==> config.mk <==
export PLATFORM = asap7
export DESIGN_NAME = cmat_codebook_mac
export DESIGN_NICKNAME = d
export VERILOG_FILES = /design/src/rtl/cmat_codebook_mac.sv
export SDC_FILE = /design/constraint.sdc
export NUM_CORES = 1
export LEC_CHECK = 0
export ABC_AREA = 1
export BUFFER_PORTS_ARGS = -buffer_cell BUFx2_ASAP7_75t_R
export CORE_MARGIN = 2.5
export CORE_UTILIZATION = 65
export CORNER = BC
export CTS_BUF_LIST = BUFx4_ASAP7_75t_R BUFx8_ASAP7_75t_R BUFx16f_ASAP7_75t_R
export CTS_CLUSTER_SIZE = 10
export DETAILED_ROUTE_END_ITERATION = 8
export GPL_TIMING_DRIVEN = 0
export PLACE_DENSITY = 0.84
export SLEW_MARGIN = 0
export SYNTH_ARGS = -nofsm -noshare
export SYNTH_HDL_FRONTEND = slang
export SYNTH_SLANG_ARGS = --single-unit
==> constraint.sdc <==
# times in ps, capacitances in fF
create_clock -name clk -period 1180 [get_ports clk]
set_input_delay 0 -clock clk [delete_from_list [all_inputs] [get_ports clk]]
set_output_delay 0 -clock clk [all_outputs]
set_load 1 [all_outputs]
==> src/rtl/cmat_codebook_mac.sv <==
// Streams H*S_q for every codebook matrix S_q, one complex result per KDIM cycles.
// Codebook entries are 3-bit codes in {0, +-x/2, +-j*x/2}, applied by shifts and adds.
module cmat_codebook_mac #(
    parameter int N         = 16,
    parameter int Q         = 8,
    parameter int ROWS      = 4,
    parameter int KDIM      = 4,
    parameter int COLS      = 2,
    parameter int NUM_Q     = 16,
    parameter int ACC_WIDTH = N + 4,
    localparam int QW = (NUM_Q > 1) ? $clog2(NUM_Q) : 1,
    localparam int IW = (ROWS > 1) ? $clog2(ROWS) : 1,
    localparam int JW = (COLS > 1) ? $clog2(COLS) : 1,
    localparam int KW = (KDIM > 1) ? $clog2(KDIM) : 1
) (
    input  logic          clk,
    input  logic          rst_n,
    input  logic          start,
    input  logic          in_valid,
    output logic          in_ready,
    input  logic [N-1:0]  h_in_r,
    input  logic [N-1:0]  h_in_i,
    output logic [QW-1:0] coef_q,
    output logic [KW-1:0] coef_k,
    output logic [JW-1:0] coef_j,
    input  logic [2:0]    coef_code,
    output logic          out_valid,
    input  logic          out_ready,
    output logic [N-1:0]  hq_out_r,
    output logic [N-1:0]  hq_out_i,
    output logic [QW-1:0] out_q,
    output logic [IW-1:0] out_i,
    output logic [JW-1:0] out_j,
    output logic          one_done,
    output logic          all_done
);
    localparam int HSIZE = ROWS * KDIM;
    localparam int LW    = (HSIZE > 1) ? $clog2(HSIZE) : 1;
    localparam logic signed [ACC_WIDTH-1:0] SAT_MAX = {{(ACC_WIDTH-N+1){1'b0}}, {(N-1){1'b1}}};
    localparam logic signed [ACC_WIDTH-1:0] SAT_MIN = {{(ACC_WIDTH-N+1){1'b1}}, {(N-1){1'b0}}};

    generate
        if (ACC_WIDTH < N + $clog2(KDIM) || Q >= N) begin : g_bad_params
            $error("cmat_codebook_mac: ACC_WIDTH too small or Q out of range");
        end
    endgenerate

    typedef enum logic [1:0] {S_IDLE, S_LOAD, S_CALC, S_FINISH} state_t;
    state_t state_reg, state_next;

    logic [LW-1:0] ld_idx_reg;
    logic [QW-1:0] q_reg;
    logic [IW-1:0] i_reg;
    logic [JW-1:0] j_reg;
    logic [KW-1:0] k_reg;
    logic          issue_done_reg;
    logic signed [ACC_WIDTH-1:0] acc_r_reg, acc_i_reg;

    // Completed, saturated result waiting for the output register; lets the
    // next result accumulate while the output is back-pressured.
    logic          pend_valid_reg;
    logic [N-1:0]  pend_r_reg, pend_i_reg;
    logic [QW-1:0] pend_q_reg;
    logic [IW-1:0] pend_row_reg;
    logic [JW-1:0] pend_col_reg;

    logic          out_valid_reg;
    logic [N-1:0]  out_r_reg, out_im_reg;
    logic [QW-1:0] out_q_reg;
    logic [IW-1:0] out_i_reg;
    logic [JW-1:0] out_j_reg;

    logic [N-1:0] h_r_mem [HSIZE];
    logic [N-1:0] h_i_mem [HSIZE];

    logic load_fire, k_last, j_last, i_last, q_last;
    logic out_free, pend_move, issue, pend_load, out_fire;
    logic [LW-1:0] rd_idx;
    logic signed [ACC_WIDTH-1:0] xr_ext, xi_ext, half_r, half_i;
    logic signed [ACC_WIDTH-1:0] term_r, term_i, sum_r, sum_i;

    function automatic logic [N-1:0] saturate(input logic signed [ACC_WIDTH-1:0] v);
        if (v > SAT_MAX)
            saturate = SAT_MAX[N-1:0];
        else if (v < SAT_MIN)
            saturate = SAT_MIN[N-1:0];
        else
            saturate = v[N-1:0];
    endfunction

    assign load_fire = (state_reg == S_LOAD) && in_valid;
    assign in_ready  = (state_reg == S_LOAD);

    always_ff @(posedge clk) begin
        if (load_fire) begin
            h_r_mem[ld_idx_reg] <= h_in_r;
            h_i_mem[ld_idx_reg] <= h_in_i;
        end
    end

    assign rd_idx = LW'(LW'(i_reg) * LW'(KDIM)) + LW'(k_reg);
    assign xr_ext = ACC_WIDTH'($signed(h_r_mem[rd_idx]));
    assign xi_ext = ACC_WIDTH'($signed(h_i_mem[rd_idx]));
    assign half_r = xr_ext >>> 1;
    assign half_i = xi_ext >>> 1;

    // Negative codes negate the already-halved value.
    always_comb begin
        term_r = '0;
        term_i = '0;
        case (coef_code)
            3'd1: begin term_r = half_r;  term_i = half_i;  end
            3'd2: begin term_r = -half_r; term_i = -half_i; end
            3'd3: begin term_r = -half_i; term_i = half_r;  end
            3'd4: begin term_r = half_i;  term_i = -half_r; end
            default: ;
        endcase
    end

    assign sum_r = (k_reg == '0) ? term_r : acc_r_reg + term_r;
    assign sum_i = (k_reg == '0) ? term_i : acc_i_reg + term_i;

    assign k_last    = (k_reg == KW'(KDIM - 1));
    assign j_last    = (j_reg == JW'(COLS - 1));
    assign i_last    = (i_reg == IW'(ROWS - 1));
    assign q_last    = (q_reg == QW'(NUM_Q - 1));
    assign out_free  = !out_valid_reg || out_ready;
    assign pend_move = pend_valid_reg && out_free;
    assign issue     = (state_reg == S_CALC) && !issue_done_reg
                       && !(k_last && pend_valid_reg && !out_free);
    assign pend_load = issue && k_last;
    assign out_fire  = out_valid_reg && out_ready;
    assign one_done  = out_fire && (out_i_reg == IW'(ROWS - 1)) && (out_j_reg == JW'(COLS - 1));
    assign all_done  = one_done && (out_q_reg == QW'(NUM_Q - 1));

    always_comb begin
        state_next = state_reg;
        case (state_reg)
            S_IDLE:   if (start) state_next = S_LOAD;
            S_LOAD:   if (load_fire && ld_idx_reg == LW'(HSIZE - 1)) state_next = S_CALC;
            S_CALC:   if (all_done) state_next = S_FINISH;
            S_FINISH: state_next = S_IDLE;
            default:  state_next = S_IDLE;
        endcase
    end

    always_ff @(posedge clk or negedge rst_n) begin
        if (!rst_n) begin
            state_reg      <= S_IDLE;
            ld_idx_reg     <= '0;
            q_reg          <= '0;
            i_reg          <= '0;
            j_reg          <= '0;
            k_reg          <= '0;
            issue_done_reg <= 1'b0;
            acc_r_reg      <= '0;
            acc_i_reg      <= '0;
            pend_valid_reg <= 1'b0;
            pend_r_reg     <= '0;
            pend_i_reg     <= '0;
            pend_q_reg     <= '0;
            pend_row_reg   <= '0;
            pend_col_reg   <= '0;
            out_valid_reg  <= 1'b0;
            out_r_reg      <= '0;
            out_im_reg     <= '0;
            out_q_reg      <= '0;
            out_i_reg      <= '0;
            out_j_reg      <= '0;
        end else begin
            state_reg <= state_next;
            if (load_fire)
                ld_idx_reg <= (ld_idx_reg == LW'(HSIZE - 1)) ? '0 : ld_idx_reg + LW'(1);
            if (issue) begin
                acc_r_reg <= sum_r;
                acc_i_reg <= sum_i;
                k_reg     <= k_last ? '0 : k_reg + KW'(1);
                if (k_last) begin
                    j_reg <= j_last ? '0 : j_reg + JW'(1);
                    if (j_last) begin
                        i_reg <= i_last ? '0 : i_reg + IW'(1);
                        if (i_last) begin
                            q_reg <= q_last ? '0 : q_reg + QW'(1);
                            if (q_last)
                                issue_done_reg <= 1'b1;
                        end
                    end
                end
            end
            if (state_reg == S_FINISH)
                issue_done_reg <= 1'b0;
            if (pend_load) begin
                pend_valid_reg <= 1'b1;
                pend_r_reg     <= saturate(sum_r);
                pend_i_reg     <= saturate(sum_i);
                pend_q_reg     <= q_reg;
                pend_row_reg   <= i_reg;
                pend_col_reg   <= j_reg;
            end else if (pend_move) begin
                pend_valid_reg <= 1'b0;
            end
            if (out_free) begin
                out_valid_reg <= pend_valid_reg;
                if (pend_valid_reg) begin
                    out_r_reg  <= pend_r_reg;
                    out_im_reg <= pend_i_reg;
                    out_q_reg  <= pend_q_reg;
                    out_i_reg  <= pend_row_reg;
                    out_j_reg  <= pend_col_reg;
                end
            end
        end
    end

    assign coef_q    = q_reg;
    assign coef_k    = k_reg;
    assign coef_j    = j_reg;
    assign out_valid = out_valid_reg;
    assign hq_out_r  = out_r_reg;
    assign hq_out_i  = out_im_reg;
    assign out_q     = out_q_reg;
    assign out_i     = out_i_reg;
    assign out_j     = out_j_reg;
endmodule

Yosys cells after proc, flatten, opt, wreduce, memory -nomap -nowiden
Memory sizes are Yosys's and may differ from the RTL's.
Index checks and enable logic that the tools add are counted.
- flip-flop bits (word level): 136
- bits in latches: 0
- memory bits (writable): 512
- memory bits (read-only): 0
- input port bits: 40
- output and inout port bits: 50
- logic and storage cells: 111
- memories: 2
- memories (name ; words ; width ; read ports ; clocked after memory_dff ; write ports ; line ; source):
    h_i_mem ; 16 ; 16 ; 1 ; 0 ; 1 ; 74 ; logic [N-1:0] h_i_mem [HSIZE];
    h_r_mem ; 16 ; 16 ; 1 ; 0 ; 1 ; 73 ; logic [N-1:0] h_r_mem [HSIZE];
- add/sub/neg operators: 10
- $mul: 0
- divide/modulo/power cells: 0
- order comparisons: 4
- eq/ne operators: 16
- shift operators: 0
- mux-type cells: 27
- bitwise gates (word level): 0
- reduce and logical (&&, ||, !) cells: 31
- operator list (cell ; number):
    case mux 20 bit (4 select lines) ; 2
    two-way mux 16 bit ; 4
    adder 20 bit ; 2
    greater-than comparator 20 x 16 -> 1 bit, second input constant ; 2
    < comparator 20 x 16 -> 1 bit, second input constant ; 2
    two-way mux 20 bit ; 2
    negation 15 -> 20 bit ; 2
    equality test 4 bit, second input constant ; 3
    logical AND 1 bit ; 12
    nonzero test 2 bit ; 6
    two-way mux 1 bit ; 11
    equality test 2 bit, second input constant ; 5
    two-way mux 2 bit ; 5
    adder 4 x 1 -> 4 bit, second input constant ; 2
    two-way mux 4 bit ; 2
    case mux 2 bit (4 select lines) ; 1
    equality test 3 x 2 -> 1 bit, second input constant ; 2
    AND reduction 3 bit ; 2
    AND reduction 5 bit ; 1
    adder 2 x 1 -> 2 bit, second input constant ; 2
    adder 4 x 2 -> 4 bit ; 1
    zero test 1 bit ; 4
    zero test 2 bit ; 2
    inequality test 2 bit, second input constant ; 2
    other kinds (8) ; 9

Logic depth before layout (Yosys ltp)
Gate-level depths: netlist of the first run.
An unclocked memory read counts as a cell.
- depth after elaboration: 9
- gate-level depth with buffers: 32
- gate-level depth less buffers: 28

Least setup slack after synthesis of the first run
OpenSTA, ideal clock, no wires.
- kind: reg-to-reg
- start: reg k_reg[0] (netlist: coef_k[0])
- end: reg pend_r_reg[10]
- library setup time: 15.1 ps
- data arrival time: 510.3 ps
- data required time: 1164.9 ps
- path slack: 654.7 ps
- stages on the path, launching flop included: 30
- buffers on the path: 4
- clock period less this slack: 525.3 ps
- path through: DFFASRHQNx1 > BUFx6f > BUFx12f > BUFx12f > NOR2x1 > OAI21x1 > NAND2x1 > OAI21x1 > OAI21x1 > XOR2x2 > AO221x1 > AO21x1 > INVx1 > FAx1 > INVx1 > FAx1 > INVx1 > AOI21x1 > OAI21x1 > OAI21x1 > NAND2x1 > AOI21x1 > NAND2x1 > NAND2x1 > XOR2x1 > OAI21x1 > NAND2x2 > OAI21x1 > BUFx6f > AOI21x1
- cells in the longest elaborated chain, start to end: 9
- elaborated cells between the ends (all ways): 19
- classes of those cells: add/sub: 4; order compare: 2; eq/ne: 1; mux: 4; reduce/logical: 6; memory: 2
- ends and longest elaborated chain (what ; line ; source):
    start, declared ; 55 ; logic [KW-1:0] k_reg;
    start signal, assigned ; 177 ; k_reg <= k_last ? '0 : k_reg + KW'(1);
    adder 4 x 2 -> 4 bit ; 101 ; assign rd_idx = LW'(LW'(i_reg) * LW'(KDIM)) + LW'(k_reg);
    memory read (16 x 16 bit) (on tied branches) ; n/a ;
    negation 15 -> 20 bit (on tied branches) ; 114, 113 ;
    case mux 20 bit (4 select lines) ; 111 ; case (coef_code)
    adder 20 bit ; 120 ; assign sum_r = (k_reg == '0) ? term_r : acc_r_reg + term_r;
    two-way mux 20 bit ; 120 ;
    < comparator 20 x 16 -> 1 bit ; 85 ; else if (v < SAT_MIN)
    two-way mux 16 bit ; 85 ;
    two-way mux 16 bit ; 83 ; if (v > SAT_MAX)
    end signal, assigned ; 194 ; pend_r_reg <= saturate(sum_r);
    end, declared ; 62 ; logic [N-1:0] pend_r_reg, pend_i_reg;
Parallel ways exist; a longest one is shown, timed or not.
A chain may end at the register's enable or synchronous reset.

Worst setup path after layout of the first run
- start: reg i_reg[0]
- end: reg pend_r_reg[14]
- cells in the longest elaborated chain, start to end: 9
- elaborated cells between the ends (all ways): 12
- classes of those cells: add/sub: 4; order compare: 2; mux: 4; memory: 2
- ends and longest elaborated chain (what ; line ; source):
    start, declared ; 53 ; logic [IW-1:0] i_reg;
    start signal, assigned ; 181 ; i_reg <= i_last ? '0 : i_reg + IW'(1);
    adder 4 x 2 -> 4 bit (*) ; 101 ;
    memory read (16 x 16 bit) (on tied branches) ; n/a ;
    negation 15 -> 20 bit (on tied branches) ; 114, 113 ;
    case mux 20 bit (4 select lines) (*) ; 111 ;
    adder 20 bit ; 120 ;
    two-way mux 20 bit (*) ; 120 ;
    < comparator 20 x 16 -> 1 bit ; 85 ;
    two-way mux 16 bit ; 85 ;
    two-way mux 16 bit (*) ; 83 ;
Mark *: on every way between the ends. The rest lies on a longest branch, timed or not.

==> summary.md, run 1 <==
| Metric | Value |
|---|---|
| Max-slew violations | `0` |
| Number of vias after detailed routing | `41200` |
| Maximum net fanout on the critical path | `10` |
| Area fraction of the dominant cell type after synthesis | `25.8%` |
| Routed Wire Length | `15500 um` |
| Outcome | `finished, final reports clean` |
| TritonCTS clock tree | `done` |
| Max Clk Rate | `1550 MHz` |
| Parity-gate share of the synthesized area counting xor and xnor cells | `2.14%` |
| Internal power summed over all cells | `3.17 mW` |
| Initial cell density of the core | `65.8%` |
| Combinational group share of total power | `55.6%` |
| Cell variety after synth | `48` |
| Fraction of power spent switching nets | `43.9%` |
| Layout overhead on the synthesized area | `11.2%` |
| Static leakage power | `370 nW` |
| Worst rel slew slack | `67.1%` |
| Critical R2R Launch | `i_reg[0]` |
| Clock transition time at the flip-flop clock pins of the worst setup and hold paths | `~8.8 ps` |
| Placeable Area | `825 um2` |
| DIE WIDTH | `about 34 um` |
| Post-CTS setup repair buffer count | `0` |
| Cell row count | `106` |
| Cells after synthesis | `around 4400` |
| Ant. Diodes | `0` |
| Count of state elements after synthesis | `616` |
| Cell area after technology mapping | `about 540 um2` |
| Number of buffers added by the clock tree synthesis step | `71` |
| Seq pwr share | `28.0%` |
| Library cell contributing the largest single delay on the critical path | `DFFASRHQNx1_ASAP7_75t_R` |
| Die Y-Extent | `between 30 and 40 um` |
| CTS Sinks | `616` |
| Yosys warning total | `1` |
| Post-synthesis area per instance | `0.123 um2` |
| Worst-margin pin slew | `105 ps` |
| Fin Setup TNS | `0 ps` |
| Proportion of layout cells with a drive suffix above 1 | `22.9%` |
| Post-route fraction of the period consumed by the critical path | `54.6%` |
| Half-perimeter wire length of the detailed placement result | `~11000 um` |
| Areal power density over the cells | `just over 9000 nW/um2` |
| Seq/Total Area, Yosys | `35.2%` |
| Peak supply drop | `around 3.2 mV` |
| Kind of capture point of the worst setup path | `register` |
| Master cell of the clock root buffer | `BUFx8_ASAP7_75t_R` |
| Cell family contributing the most delay on the critical path | `buffers and inverters` |
| CP startpoint | `i_reg[0]` |
| Setup slack after layout | `536 ps` |
| Maximum number of pins on one net before global-route repair | `55` |
| Number of global-route vias before repair | `36300` |
| Cells taking the most area after synthesis | `DFFHQNx1_ASAP7_75t_R (26%), NOR2x1_ASAP7_75t_R (13%), DFFASRHQNx1_ASAP7_75t_R (9.5%)` |
| Post-synthesis share of cell area spent on and, or, nand and nor gates | `roughly 27%` |
| Crit path to | `pend_r_reg[14]` |
| Wire length of the first global-routing pass | `~22000 um` |
| Compound-gate portion of the synthesized area | `between 20% and 30%` |
| Reg2reg end | `pend_r_reg[14]` |
| Worst skew pair latency | `80 ps` |
| Delay of the slowest cell on the worst path | `approximately 38 ps` |
| Worst Setup Slack post-DPL | `558 ps` |
| Layout net count | `4953` |
| H-tree depth | `3` |
| Floorplan die area | `1150 um2` |
| Worst-case register-to-register setup slack | `536 ps` |
| Wire per inst | `2.97 um` |
| Number of nets still failing antenna checks after routing | `0` |
| Crit path buffers/inverters | `9` |
| Final hold violation count | `0` |
| Setup violations, final | `0` |
| Worst R2R Path Depth | `29` |
| Total of buffers placed on input and output ports | `between 80 and 90` |
| Final worst path period need | `around 640 ps` |
| Most common library cell in the layout ignoring fill and taps | `NOR2x1_ASAP7_75t_R` |
| Min-Delay Path Class | `primary input to register` |
| Type of the worst setup path | `register to register` |
| Dominant combinational cell family by area after synthesis | `simple AND/OR/NAND/NOR gates` |
| Startpoint class of the critical path | `register` |
| Adder and majority gate portion of the synthesized area | `0.185%` |
| Gpl congestion | `0.659` |
| Via density per instance | `around 8` |
| IO Pins | `90` |
| Maxcap violations | `0` |
| Setup repair after global routing missed its margin | `false` |
| Clock Power Share | `approximately 16%` |
| Switching power | `2.48 mW` |
| Depth of the critical timing path with buffers and inverters included | `29` |
| Global-route total usage across every layer | `15.7%` |
| Leading cell types in the layout, fill and taps excluded | `NOR2x1_ASAP7_75t_R (796), NAND2x1_ASAP7_75t_R (552), INVx1_ASAP7_75t_R (526), DFFHQNx1_ASAP7_75t_R (480), BUFx2_ASAP7_75t_R (469)` |
| Endpoint arrival time on the critical path | `701 ps` |
| Most prevalent standard cell on the critical path | `OAI21x1_ASAP7_75t_R` |
| Cell taking the most area after synthesis | `DFFHQNx1_ASAP7_75t_R` |
| Setup skew after layout | `10.2 ps` |
| Grt total ovfl | `0` |
| Number of remaining DRC errors | `0` |
| Registers with the most flip-flops | `h_i_mem x240, h_r_mem x240` |
| Detailed-router iteration count before antenna repair | `5` |
| Number of design-rule violations left by the first detailed-router iteration | `809` |
| Required time worst endpoint | `approximately 1200 ps` |
| Worst-case clock buffer depth | `3` |
-- synth_stat cells (all sizes together) --
library cell	instances
AO22	20
XOR2	67
OA211	1
AND3	20
AND2	32
AOI22	40
FA	3
AOI21	255
AO31	1
AO32	9
OA21	288
XNOR2	5
INV	546
TIEHI	1
DFFHQN	480
NOR2	817
OA22	4
OR4	2
OR2	12
NAND2	569
OAI21	323
AND5	3
BUF	268
AO21	393
DFFASRHQN	136
MAJ	3
AOI211	1
OAI22	10
AO221	1
NAND3	71
NOR3	31
-- metrics by stage --
| step | utilization, % | power [mW] | cells | hold slack, ps | instance area (um2) |
|---|---|---|---|---|---|
| after floorplan | - | 4.27 | 4547 | -16.9 | 549 |
| after global placement | 68.2 | 4.62 | 4895 | 12.9 | 563 |
| after detailed placement | 68.3 | 4.64 | 4897 | 10.6 | 564 |
| after CTS | 73.2 | 5.59 | 5201 | 0.158 | 604 |
| after global routing | 73.2 | 5.77 | 5201 | 2.40 | 604 |
| final | 73.2 | 5.65 | 5201 | 4.35 | 604 |
-- layer usage --
| layer | track usage, % | vias to the layer above | wire length (um) |
|---|---|---|---|
| M1 | - | 14900 | - |
| M2 | 33.3 | 22300 | 4780 |
| M3 | 33.1 | 3529 | 7640 |
| M4 | 5.23 | 475 | 2260 |
| M5 | 4.66 | 28 | 734 |
| M6 | 0.00531 | 2 | 28 |
| M7 | 0.0724 | - | 8 |
-- tightest hold or removal path: cells and delay by family --
kind | cells | cell delay, ps
buffers and inverters | 6 | 75
AOI/OAI and AO/OA | 1 | 16
-- worst min path at each step --
stage / start / slack (ps) / to / depth (start not counted)
final: h_in_r[3] / 4 / h_r_mem[7][3] / 7
after detailed placement: rst_n / 11 / hq_out_r[13] / 1
after global routing: h_in_r[8] / 2 / h_r_mem[7][8] / 7
after floorplan: rst_n / -17 / acc_i_reg[0] / 0
after global placement: out_ready / 13 / out_valid / 2
after CTS: h_in_r[8] / 0.2 / h_r_mem[13][8] / 7
-- timing repair --
item,in CTS,in global routing
hold endpoints to repair,597,0
resized for setup,0,0
hold buffers,206,0
-- power by group through the flow --
stage | combinational (mW) | sequential (mW) | clock, mW
floorplan | 2.70 | 1.57 | 0
global placement | 3.02 | 1.59 | 0
detailed placement | 3.05 | 1.59 | 0
CTS | 3.10 | 1.58 | 0.916
global route | 3.24 | 1.59 | 0.944
finish | 3.14 | 1.58 | 0.925
-- final cells by class --
cell class                 instances  area, um2
multi-input combinational       2981        303
buffer                           268       24.9
fill                            4259        221
tap                              266       7.76
timing repair buffer             290       21.7
tie                              136       5.95
clock buffer                      92       23.8
clock inverter                     6       1.97
inverter                         546       24.3
sequential                       616        192
-- cells by family after synthesis --
kind of cell    after synthesis
xor+xnor                     72
compound gates             1346
buf+inv                     814
fa+ha+maj                     6
other cells                   1
simple gates               1557
flops                       616
No activity file was read; power rests on OpenSTA's default activity.
==> run 2: changes to the inputs <==
--- a/config.mk
+++ b/config.mk
@@ -5,16 +5,16 @@
 export SDC_FILE = /design/constraint.sdc
 export NUM_CORES = 1
 export LEC_CHECK = 0
-export ABC_AREA = 1
+export ABC_AREA = 0
 export BUFFER_PORTS_ARGS = -buffer_cell BUFx2_ASAP7_75t_R
 export CORE_MARGIN = 2.5
-export CORE_UTILIZATION = 65
+export CORE_UTILIZATION = 63
 export CORNER = BC
 export CTS_BUF_LIST = BUFx4_ASAP7_75t_R BUFx8_ASAP7_75t_R BUFx16f_ASAP7_75t_R
 export CTS_CLUSTER_SIZE = 10
 export DETAILED_ROUTE_END_ITERATION = 8
 export GPL_TIMING_DRIVEN = 0
-export PLACE_DENSITY = 0.84
+export PLACE_DENSITY = 0.81
 export SLEW_MARGIN = 0
 export SYNTH_ARGS = -nofsm -noshare
 export SYNTH_HDL_FRONTEND = slang
==> constraint.sdc (replaced) <==
# times in ps, capacitances in fF
create_clock -name clk -period 620 [get_ports clk]
set_input_delay 0 -clock clk [delete_from_list [all_inputs] [get_ports clk]]
set_output_delay 0 -clock clk [all_outputs]
set_load 1 [all_outputs]
==> summary.md, run 2 <==
| Metric | Value |
|---|---|
| Maximum net fanout on the critical path | `10 (unchanged)` |
| Number of buffers added by the clock tree synthesis step | `71 (unchanged)` |
| CTS Sinks | `616 (unchanged)` |
| Ant. Diodes | `0 (unchanged)` |
| Required time worst endpoint | `679 ps (-558 ps)` |
| Maximum number of pins on one net before global-route repair | `58 (+5.5%)` |
| Setup slack after layout | `-29.9 ps (-566 ps)` |
| Number of global-route vias before repair | `34700 (-4.3%)` |
| Final hold violation count | `0 (unchanged)` |
| Wire per inst | `3.15 um (+5.9%)` |
| Worst skew pair latency | `79 ps (about the same)` |
| Seq/Total Area, Yosys | `38.2% (+3.0 points)` |
| Non-filler instance count after layout | `4750 (-8.7%)` |
| Final Power | `8.99 mW (+59%)` |
| Kind of capture point of the worst setup path | `register` |
| TritonCTS clock tree | `done` |
| Cell taking the most area after synthesis | `DFFHQNx1_ASAP7_75t_R` |
| Areal power density over the cells | `15700 nW/um2 (+68%)` |
| Cell variety after synth | `53 (+10%)` |
| Most common library cell in the layout ignoring fill and taps | `AO21x1_ASAP7_75t_R` |
| Grt total ovfl | `0 (unchanged)` |
| Final standard cell area without fillers | `574 um2 (-5.0%)` |
| Wire length of the first global-routing pass | `20900 um (-5.3%)` |
| Post-synthesis area per instance | `0.130 um2 (+5.3%)` |
| Critical R2R Launch | `coef_k[0]` |
| Detailed-routing wirelength on M2 | `4390 um (-8.2%)` |
| Registers with the most flip-flops | `h_i_mem x240, h_r_mem x240` |
| Max-slew violations | `0 (unchanged)` |
| Setup skew after layout | `9.07 ps (-1.12 ps)` |
| Number of nets still failing antenna checks after routing | `0 (unchanged)` |
| Min-Delay Path Class | `primary input to register` |
| Post-route fraction of the period consumed by the critical path | `105% (+50 points)` |
| Clock transition time at the flip-flop clock pins of the worst setup and hold paths | `10 ps (+2 ps)` |
| Floorplan die area | `1100 um2 (-4.2%)` |
| Leading cell types in the layout, fill and taps excluded | `AO21x1_ASAP7_75t_R (609), NOR2x1_ASAP7_75t_R (540), BUFx2_ASAP7_75t_R (525), DFFHQNx1_ASAP7_75t_R (480), NAND2x1_ASAP7_75t_R (286)` |
| Initial cell density of the core | `64.0% (-1.8 points)` |
| Max Clk Rate | `1540 MHz (-0.94%)` |
| Worst rel slew slack | `64.7% (-2.4 points)` |
| Leading post-synthesis cells by instance count | `AO21x1_ASAP7_75t_R (612), NOR2x1_ASAP7_75t_R (540), DFFHQNx1_ASAP7_75t_R (480)` |
| Placeable Area | `782 um2 (-5.2%)` |
| Worst R2R Path Depth | `25 (-14%)` |
| Global-route total usage across every layer | `15.4% (-0.37 points)` |
| Master cell of the clock root buffer | `BUFx8_ASAP7_75t_R` |
| Placed Cells | `4341 (-11%)` |
| Cell area after technology mapping | `501 um2 (-7.8%)` |
| Worst-margin pin slew | `113 ps (+7.67 ps)` |
| Number of remaining DRC errors | `0 (unchanged)` |
| Footprint of the flip-flops and latches | `192 um2 (unchanged)` |
| Sum of M4 wire segment lengths after detailed routing | `2210 um (-2.3%)` |
| Yosys warning total | `1 (unchanged)` |
| Half-perimeter wire length of the detailed placement result | `10400 um (-5.1%)` |
| Endpoint arrival time on the critical path | `709 ps (+8 ps)` |
| Static leakage power | `371 nW (+0.32%)` |
| Maxcap violations | `0 (unchanged)` |
| Top_reg_cell synth | `DFFHQNx1_ASAP7_75t_R` |
| CP startpoint | `coef_k[0]` |
| Area fraction of the dominant cell type after synthesis | `27.9% (+2.2 points)` |
| Startpoint class of the critical path | `register` |
| Reg2reg end | `pend_r_reg[14]` |
| Count leader, synth | `AO21x1_ASAP7_75t_R` |
| DIE WIDTH | `33.2 um (-2.1%)` |
| Outcome | `finished, violations left` |
| Internal power summed over all cells | `5.84 mW (+84%)` |
| Layout overhead on the synthesized area | `14.7%` |
| Number of vias after detailed routing | `40000 (-2.8%)` |
| Combinational group share of total power | `44.9% (-11 points)` |
| Setup violations, final | `30 (+30)` |
| Die Y-Extent | `33.2 um (-2.1%)` |
| Gpl congestion | `0.637 (-3.3%)` |
| Crit path to | `pend_r_reg[14]` |
| Violations in the final reports | `setup timing` |
| Number of fillers in the final layout | `3971 (-6.8%)` |
| Count of state elements after synthesis | `616 (unchanged)` |
| Worst-case clock buffer depth | `3 (unchanged)` |
| Number of design-rule violations left by the first detailed-router iteration | `1078 (+33%)` |
| Cells after synthesis | `3861 (-12%)` |
| Switching power | `3.15 mW (+27%)` |
| Area occupied by multi-input gates | `272 um2 (-10%)` |
| Seq pwr share | `35.7% (+7.7 points)` |
| Total of buffers placed on input and output ports | `85 (+3.7%)` |
| Routed Wire Length | `15000 um (-3.3%)` |
| Final worst path period need | `650 ps (+6.10 ps)` |
| Cells taking the most area after synthesis | `DFFHQNx1_ASAP7_75t_R (28%), AO21x1_ASAP7_75t_R (11%), DFFASRHQNx1_ASAP7_75t_R (10%)` |
| M3 wirelength from detailed routing | `7460 um (-2.3%)` |
| Layout net count | `4510 (-8.9%)` |
| Via density per instance | `8.42 (+6.4%)` |
| Detailed-router iteration count before antenna repair | `6 (+1)` |
| Peak supply drop | `6.59 mV (+110%)` |
| Setup repair after global routing missed its margin | `true` |
| IO Pins | `90 (unchanged)` |
| Fraction of power spent switching nets | `35.0% (-8.8 points)` |
| H-tree depth | `3 (unchanged)` |
| Type of the worst setup path | `register to register` |
| Placement Cell Area | `521 um2 (-7.6%)` |
| Startpoint of the lowest-slack hold path | `h_in_r[5]` |
| Proportion of layout cells with a drive suffix above 1 | `35.1% (+12 points)` |
| Worst-case register-to-register setup slack | `-30 ps (-566 ps)` |
| Clock Power Share | `19.4% (+3.0 points)` |
| Cell row count | `103 (-2.8%)` |
| Async set-or-reset flop fraction in the synthesized netlist | `22.1% (unchanged)` |
[run 2: layer usage]
layer  global-route usage (%)  vias up  part of all wire [%]
M1                          -    14200                     -
M2                       31.4    21500                    29
M3                       32.6     3689                    50
M4                       4.70      568                    15
M5                       5.60       31                   5.4
M6                    0.00547       14                  0.17
M7                      0.617        -                  0.38
[run 2: per-stage QoR]
step                      setup slack, ps  setup TNS [ps]  hold WS, ps  utilization, %
after floorplan                      18.6               0        -16.9               -
after global placement              -66.4           -1354         22.8            66.5
after detailed placement            -67.6           -1343         10.7            66.6
after CTS                           -13.1            -168      0.00758            72.4
after global routing                -31.8            -505         3.89            73.4
final                               -29.9            -518         5.13            73.4
[run 2: how the worst min path moves through the flow]
stage	endpoint	cells after the start	slack [ps]
2_1_floorplan	acc_i_reg[0]	0	-17
3_3_place_gp	h_r_mem[13][5]	2	23
3_5_place_dp	hq_out_i[0]	1	11
4_1_cts	h_i_mem[4][6]	7	0.008
5_1_grt	h_r_mem[11][5]	7	4
6_report	h_r_mem[12][5]	7	5
[run 2: logic make-up (layout without fill, tap and decap cells)]
| kind of cell | count (synthesis) | after routing | share of synthesized area [%] |
|---|---|---|---|
| buffers and inverters | 575 | 1071 | 7.66 |
| xor gates and xnor gates | 79 | 79 | 2.54 |
| other | 1 | 136 | 0.00873 |
| AOI/OAI and AO/OA | 1183 | 1183 | 25.9 |
| adders and majority gates | 20 | 20 | 0.568 |
| DFF | 616 | 616 | 38.2 |
| and+or+nand+nor | 1387 | 1387 | 25.0 |
[run 2: area by class of cell]
type / count / area share, %
Multi-Input combinational cell: 2669 / 47.4
Timing Repair Buffer: 402 / 5.57
Buffer: 303 / 4.85
Inverter: 268 / 2.06
Clock buffer: 91 / 4.09
Sequential cell: 616 / 33.3
Tie cell: 136 / 1.04
Clock inverter: 7 / 0.348
Tap cell: 258 / 1.31
[run 2: worst max-delay path: stages, from the launching register on]
cell                     delay (ps)
DFFASRHQNx1_ASAP7_75t_R          53
BUFx12_ASAP7_75t_R               28
BUFx6f_ASAP7_75t_R               20
BUFx3_ASAP7_75t_R                22
NAND2x1_ASAP7_75t_R              10
AO33x2_ASAP7_75t_R               36
OR3x1_ASAP7_75t_R                30
OA211x2_ASAP7_75t_R              33
OA21x2_ASAP7_75t_R               18
OR3x1_ASAP7_75t_R                27
INVx1_ASAP7_75t_R                14
FAx1_ASAP7_75t_R                 18
INVx1_ASAP7_75t_R                15
FAx1_ASAP7_75t_R                 19
INVx1_ASAP7_75t_R                13
AO22x1_ASAP7_75t_R               18
AO33x2_ASAP7_75t_R               25
OA211x2_ASAP7_75t_R              25
OR3x1_ASAP7_75t_R                17
AOI21x1_ASAP7_75t_R              10
OR4x1_ASAP7_75t_R                30
OA211x2_ASAP7_75t_R              29
OA211x2_ASAP7_75t_R              28
AOI22x1_ASAP7_75t_R              23
BUFx3_ASAP7_75t_R                24
AO221x1_ASAP7_75t_R              21
[run 2: repair_timing]
action / 4_1_cts / 5_1_grt
hold buffers: 222 / 0
setup endpoints to repair: 30 / 31
pin swaps: 39 / 68
setup buffers: 24 / 64
gates resized for setup: 49 / 49
endpoints found under the hold margin: 618 / 0
gates cloned: 1 / 4
[run 2: power by group through the flow]
stage / clock network (mW) / logic [mW] / registers (mW)
2_1_floorplan: 0 / 3.24 / 3.18
3_3_place_gp: 0 / 3.65 / 3.23
3_5_place_dp: 0 / 3.69 / 3.23
4_1_cts: 1.73 / 3.82 / 3.20
5_1_grt: 1.78 / 4.14 / 3.24
6_report: 1.74 / 4.04 / 3.21
==> run 3: changes to the inputs <==
--- a/config.mk
+++ b/config.mk
@@ -10,7 +10,6 @@
 export CORE_MARGIN = 2.5
 export CORE_UTILIZATION = 63
 export CORNER = BC
-export CTS_BUF_LIST = BUFx4_ASAP7_75t_R BUFx8_ASAP7_75t_R BUFx16f_ASAP7_75t_R
 export CTS_CLUSTER_SIZE = 10
 export DETAILED_ROUTE_END_ITERATION = 8
 export GPL_TIMING_DRIVEN = 0
==> summary.md, run 3 (same netlist as run 2, synthesis figures left out) <==
| Metric | Value |
|---|---|
| Placeable Area | `782 um2 (unchanged)` |
| Initial cell density of the core | `64.0% (unchanged)` |
| Cell row count | `103 (unchanged)` |
| Kind of capture point of the worst setup path | `register` |
| Post-route fraction of the period consumed by the critical path | `105% (+0.15 points)` |
| Total of buffers placed on input and output ports | `85 (unchanged)` |
| Final Power | `8.96 mW (-0.32%)` |
| Violations in the final reports | `setup timing` |
| Delay of the slowest cell on the worst path | `54 ps (about the same)` |
| Areal power density over the cells | `15600 nW/um2 (-0.25%)` |
| Worst R2R Path Depth | `26 (+4.0%)` |
| TritonCTS clock tree | `done` |
| Wire per inst | `3.15 um (+0.17%)` |
| Setup skew after layout | `8.62 ps (-0.457 ps)` |
| Floorplan die area | `1100 um2 (unchanged)` |
| Global-route total usage across every layer | `15.4% (about the same)` |
| Layout overhead on the synthesized area | `14.6% (about the same)` |
| Library cell contributing the largest single delay on the critical path | `DFFASRHQNx1_ASAP7_75t_R` |
| Ant. Diodes | `0 (unchanged)` |
| Number of fillers in the final layout | `3969 (-0.050%)` |
| Maxcap violations | `0 (unchanged)` |
| Worst skew pair latency | `79 ps (about the same)` |
| Worst-case clock buffer depth | `3 (unchanged)` |
| Grt total ovfl | `0 (unchanged)` |
| Fraction of power spent switching nets | `35.2% (+0.14 points)` |
| Most common library cell in the layout ignoring fill and taps | `AO21x1_ASAP7_75t_R` |
| Number of vias after detailed routing | `40300 (+0.83%)` |
| CTS Sinks | `616 (unchanged)` |
| Proportion of layout cells with a drive suffix above 1 | `35.1% (about the same)` |
| Registers with the most flip-flops | `h_i_mem x240, h_r_mem x240` |
| Die Y-Extent | `33.2 um (unchanged)` |
| Maximum net fanout on the critical path | `10 (unchanged)` |
| Number of nets still failing antenna checks after routing | `0 (unchanged)` |
| Worst Setup Slack post-DPL | `-67.6 ps (unchanged)` |
| Clock Power Share | `19.1% (-0.3 points)` |
| Worst-margin pin slew | `108 ps (-5.00 ps)` |
| Routed Wire Length | `15000 um (+0.21%)` |
| H-tree depth | `3 (unchanged)` |
| Outcome | `finished, violations left` |
| Detailed-router iteration count before antenna repair | `4 (-2)` |
| Depth of the critical timing path with buffers and inverters included | `26 (+4.0%)` |
| Final worst path period need | `651 ps (+0.936 ps)` |
| Worst hold slack across all endpoints | `5.71 ps (+0.581 ps)` |
| Endpoint arrival time on the critical path | `710 ps (about the same)` |
| Internal power summed over all cells | `5.81 mW (-0.54%)` |
| Most prevalent standard cell on the critical path | `OA211x2_ASAP7_75t_R` |
| Leading cell types in the layout, fill and taps excluded | `AO21x1_ASAP7_75t_R (609), BUFx2_ASAP7_75t_R (544), NOR2x1_ASAP7_75t_R (540), DFFHQNx1_ASAP7_75t_R (480), NAND2x1_ASAP7_75t_R (286)` |
| Min-Delay Path Class | `primary input to register` |
| Static leakage power | `371 nW (-0.15%)` |
| Hold Path Depth | `7 (unchanged)` |
| Number of global-route vias before repair | `34700 (-0.012%)` |
| Type of the worst setup path | `register to register` |
| Number of design-rule violations left by the first detailed-router iteration | `989 (-8.3%)` |
| Setup repair after global routing missed its margin | `true` |
| Seq pwr share | `35.8% (about the same)` |
| Placement Cell Area | `521 um2 (unchanged)` |
| Max-slew violations | `0 (unchanged)` |
| Max Clk Rate | `1540 MHz (-0.14%)` |
| Switching power | `3.15 mW (about the same)` |
| Via density per instance | `8.49 (+0.79%)` |
| IO Pins | `90 (unchanged)` |
| Cell family contributing the most delay on the critical path | `compound AO/OA/AOI/OAI gates` |
| Peak supply drop | `6.59 mV (about the same)` |
| Layout net count | `4512 (+0.044%)` |
| Half-perimeter wire length of the detailed placement result | `10400 um (unchanged)` |
| Combinational group share of total power | `45.1% (+0.2 points)` |
| Master cell of the clock root buffer | `BUFx8_ASAP7_75t_R` |
| Final hold violation count | `0 (unchanged)` |
| Required time worst endpoint | `679 ps (about the same)` |
| Number of remaining DRC errors | `0 (unchanged)` |
| Final standard cell area without fillers | `574 um2 (about the same)` |
| Worst rel slew slack | `66.2% (+1.6 points)` |
| Maximum number of pins on one net before global-route repair | `58 (unchanged)` |
| Setup violations, final | `30 (unchanged)` |
| Number of buffers added by the clock tree synthesis step | `71 (unchanged)` |
| Gpl congestion | `0.637 (unchanged)` |
| Startpoint class of the critical path | `register` |
| Crit path buffers/inverters | `8 (+1)` |
| Setup slack after layout | `-30.8 ps (-0.936 ps)` |
| DIE WIDTH | `33.2 um (unchanged)` |
| Wire length of the first global-routing pass | `20900 um (about the same)` |
| Clock transition time at the flip-flop clock pins of the worst setup and hold paths | `10 ps (about the same)` |
-- run 3: power groups by stage --
stage / Sequential, mW / Combinational, mW / Clock [mW]
4_1_cts: 3.20 / 3.82 / 1.69
2_1_floorplan: 3.18 / 3.24 / 0
3_5_place_dp: 3.23 / 3.69 / 0
3_3_place_gp: 3.23 / 3.65 / 0
6_report: 3.21 / 4.05 / 1.71
5_1_grt: 3.24 / 4.15 / 1.75
-- run 3: what timing repair did --
| action | CTS | global route |
|---|---|---|
| hold buffers | 223 | 0 |
| endpoints found under the hold margin | 618 | 0 |
| endpoints found under the setup margin | 30 | 31 |
| cloned | 1 | 4 |
| pin swaps | 39 | 75 |
| gates resized for setup | 49 | 50 |
| setup buffers | 24 | 65 |
-- run 3: stage by stage --
step / TNS (ps) / utilization (%) / std cells
2_1_floorplan: 0 / - / 3996
3_3_place_gp: -1354 / 66.5 / 4339
3_5_place_dp: -1343 / 66.6 / 4341
4_1_cts: -167 / 72.3 / 4687
5_1_grt: -506 / 73.4 / 4752
6_report: -485 / 73.4 / 4752
-- run 3: final timing paths --
kind	startpoint	end	slack (ps)
max	coef_k[0]	pend_r_reg[14]	-31
min	h_in_i[5]	h_i_mem[3][5]	6
max reg2reg	coef_k[0]	pend_r_reg[14]	-31
min reg2reg	pend_r_reg[1]	hq_out_r[1]	36
max in group asynchronous	rst_n	pend_i_reg[8]	498
min in group asynchronous	rst_n	pend_q_reg[3]	15
-- run 3: metal layers --
metal | up-vias | GRT usage [%] | share of wire [%] | wire length, um
M1 | 14200 | - | - | -
M2 | 21800 | 31.5 | 29 | 4410
M3 | 3668 | 32.5 | 50 | 7450
M4 | 579 | 4.66 | 15 | 2200
M5 | 31 | 5.67 | 5.6 | 840
M6 | 13 | 0.00547 | 0.20 | 30
M7 | - | 0.617 | 0.38 | 57
-- run 3: worst reg2reg max path: stages, from the launching register on --
cell	delay (ps)
DFFASRHQNx1_ASAP7_75t_R	54
BUFx12_ASAP7_75t_R	32
INVx8_ASAP7_75t_R	15
BUFx12f_ASAP7_75t_R	14
BUFx12f_ASAP7_75t_R	30
NAND2x1_ASAP7_75t_R	11
AO33x2_ASAP7_75t_R	33
OR3x1_ASAP7_75t_R	31
OA211x2_ASAP7_75t_R	33
OA21x2_ASAP7_75t_R	18
OR3x1_ASAP7_75t_R	27
INVx1_ASAP7_75t_R	15
FAx1_ASAP7_75t_R	18
INVx1_ASAP7_75t_R	15
FAx1_ASAP7_75t_R	19
INVx1_ASAP7_75t_R	13
AO22x1_ASAP7_75t_R	18
AO33x2_ASAP7_75t_R	25
OA211x2_ASAP7_75t_R	25
OR3x1_ASAP7_75t_R	17
AOI21x1_ASAP7_75t_R	10
OR4x1_ASAP7_75t_R	30
OA211x2_ASAP7_75t_R	29
OA211x2_ASAP7_75t_R	28
AOI22x1_ASAP7_75t_R	24
BUFx3_ASAP7_75t_R	25
AO221x1_ASAP7_75t_R	21
-- run 3: area by class of cell --
cell class / count / area [um2] / area share [%]
Multi-Input combinational cell: 2669 / 272 / 47.4
Tie cell: 136 / 5.95 / 1.04
Sequential cell: 616 / 192 / 33.4
Buffer: 303 / 27.9 / 4.85
Clock buffer: 91 / 22.9 / 3.99
Clock inverter: 7 / 2.00 / 0.348
Timing Repair Buffer: 404 / 32.1 / 5.60
Tap cell: 258 / 7.52 / 1.31
Inverter: 268 / 11.9 / 2.07
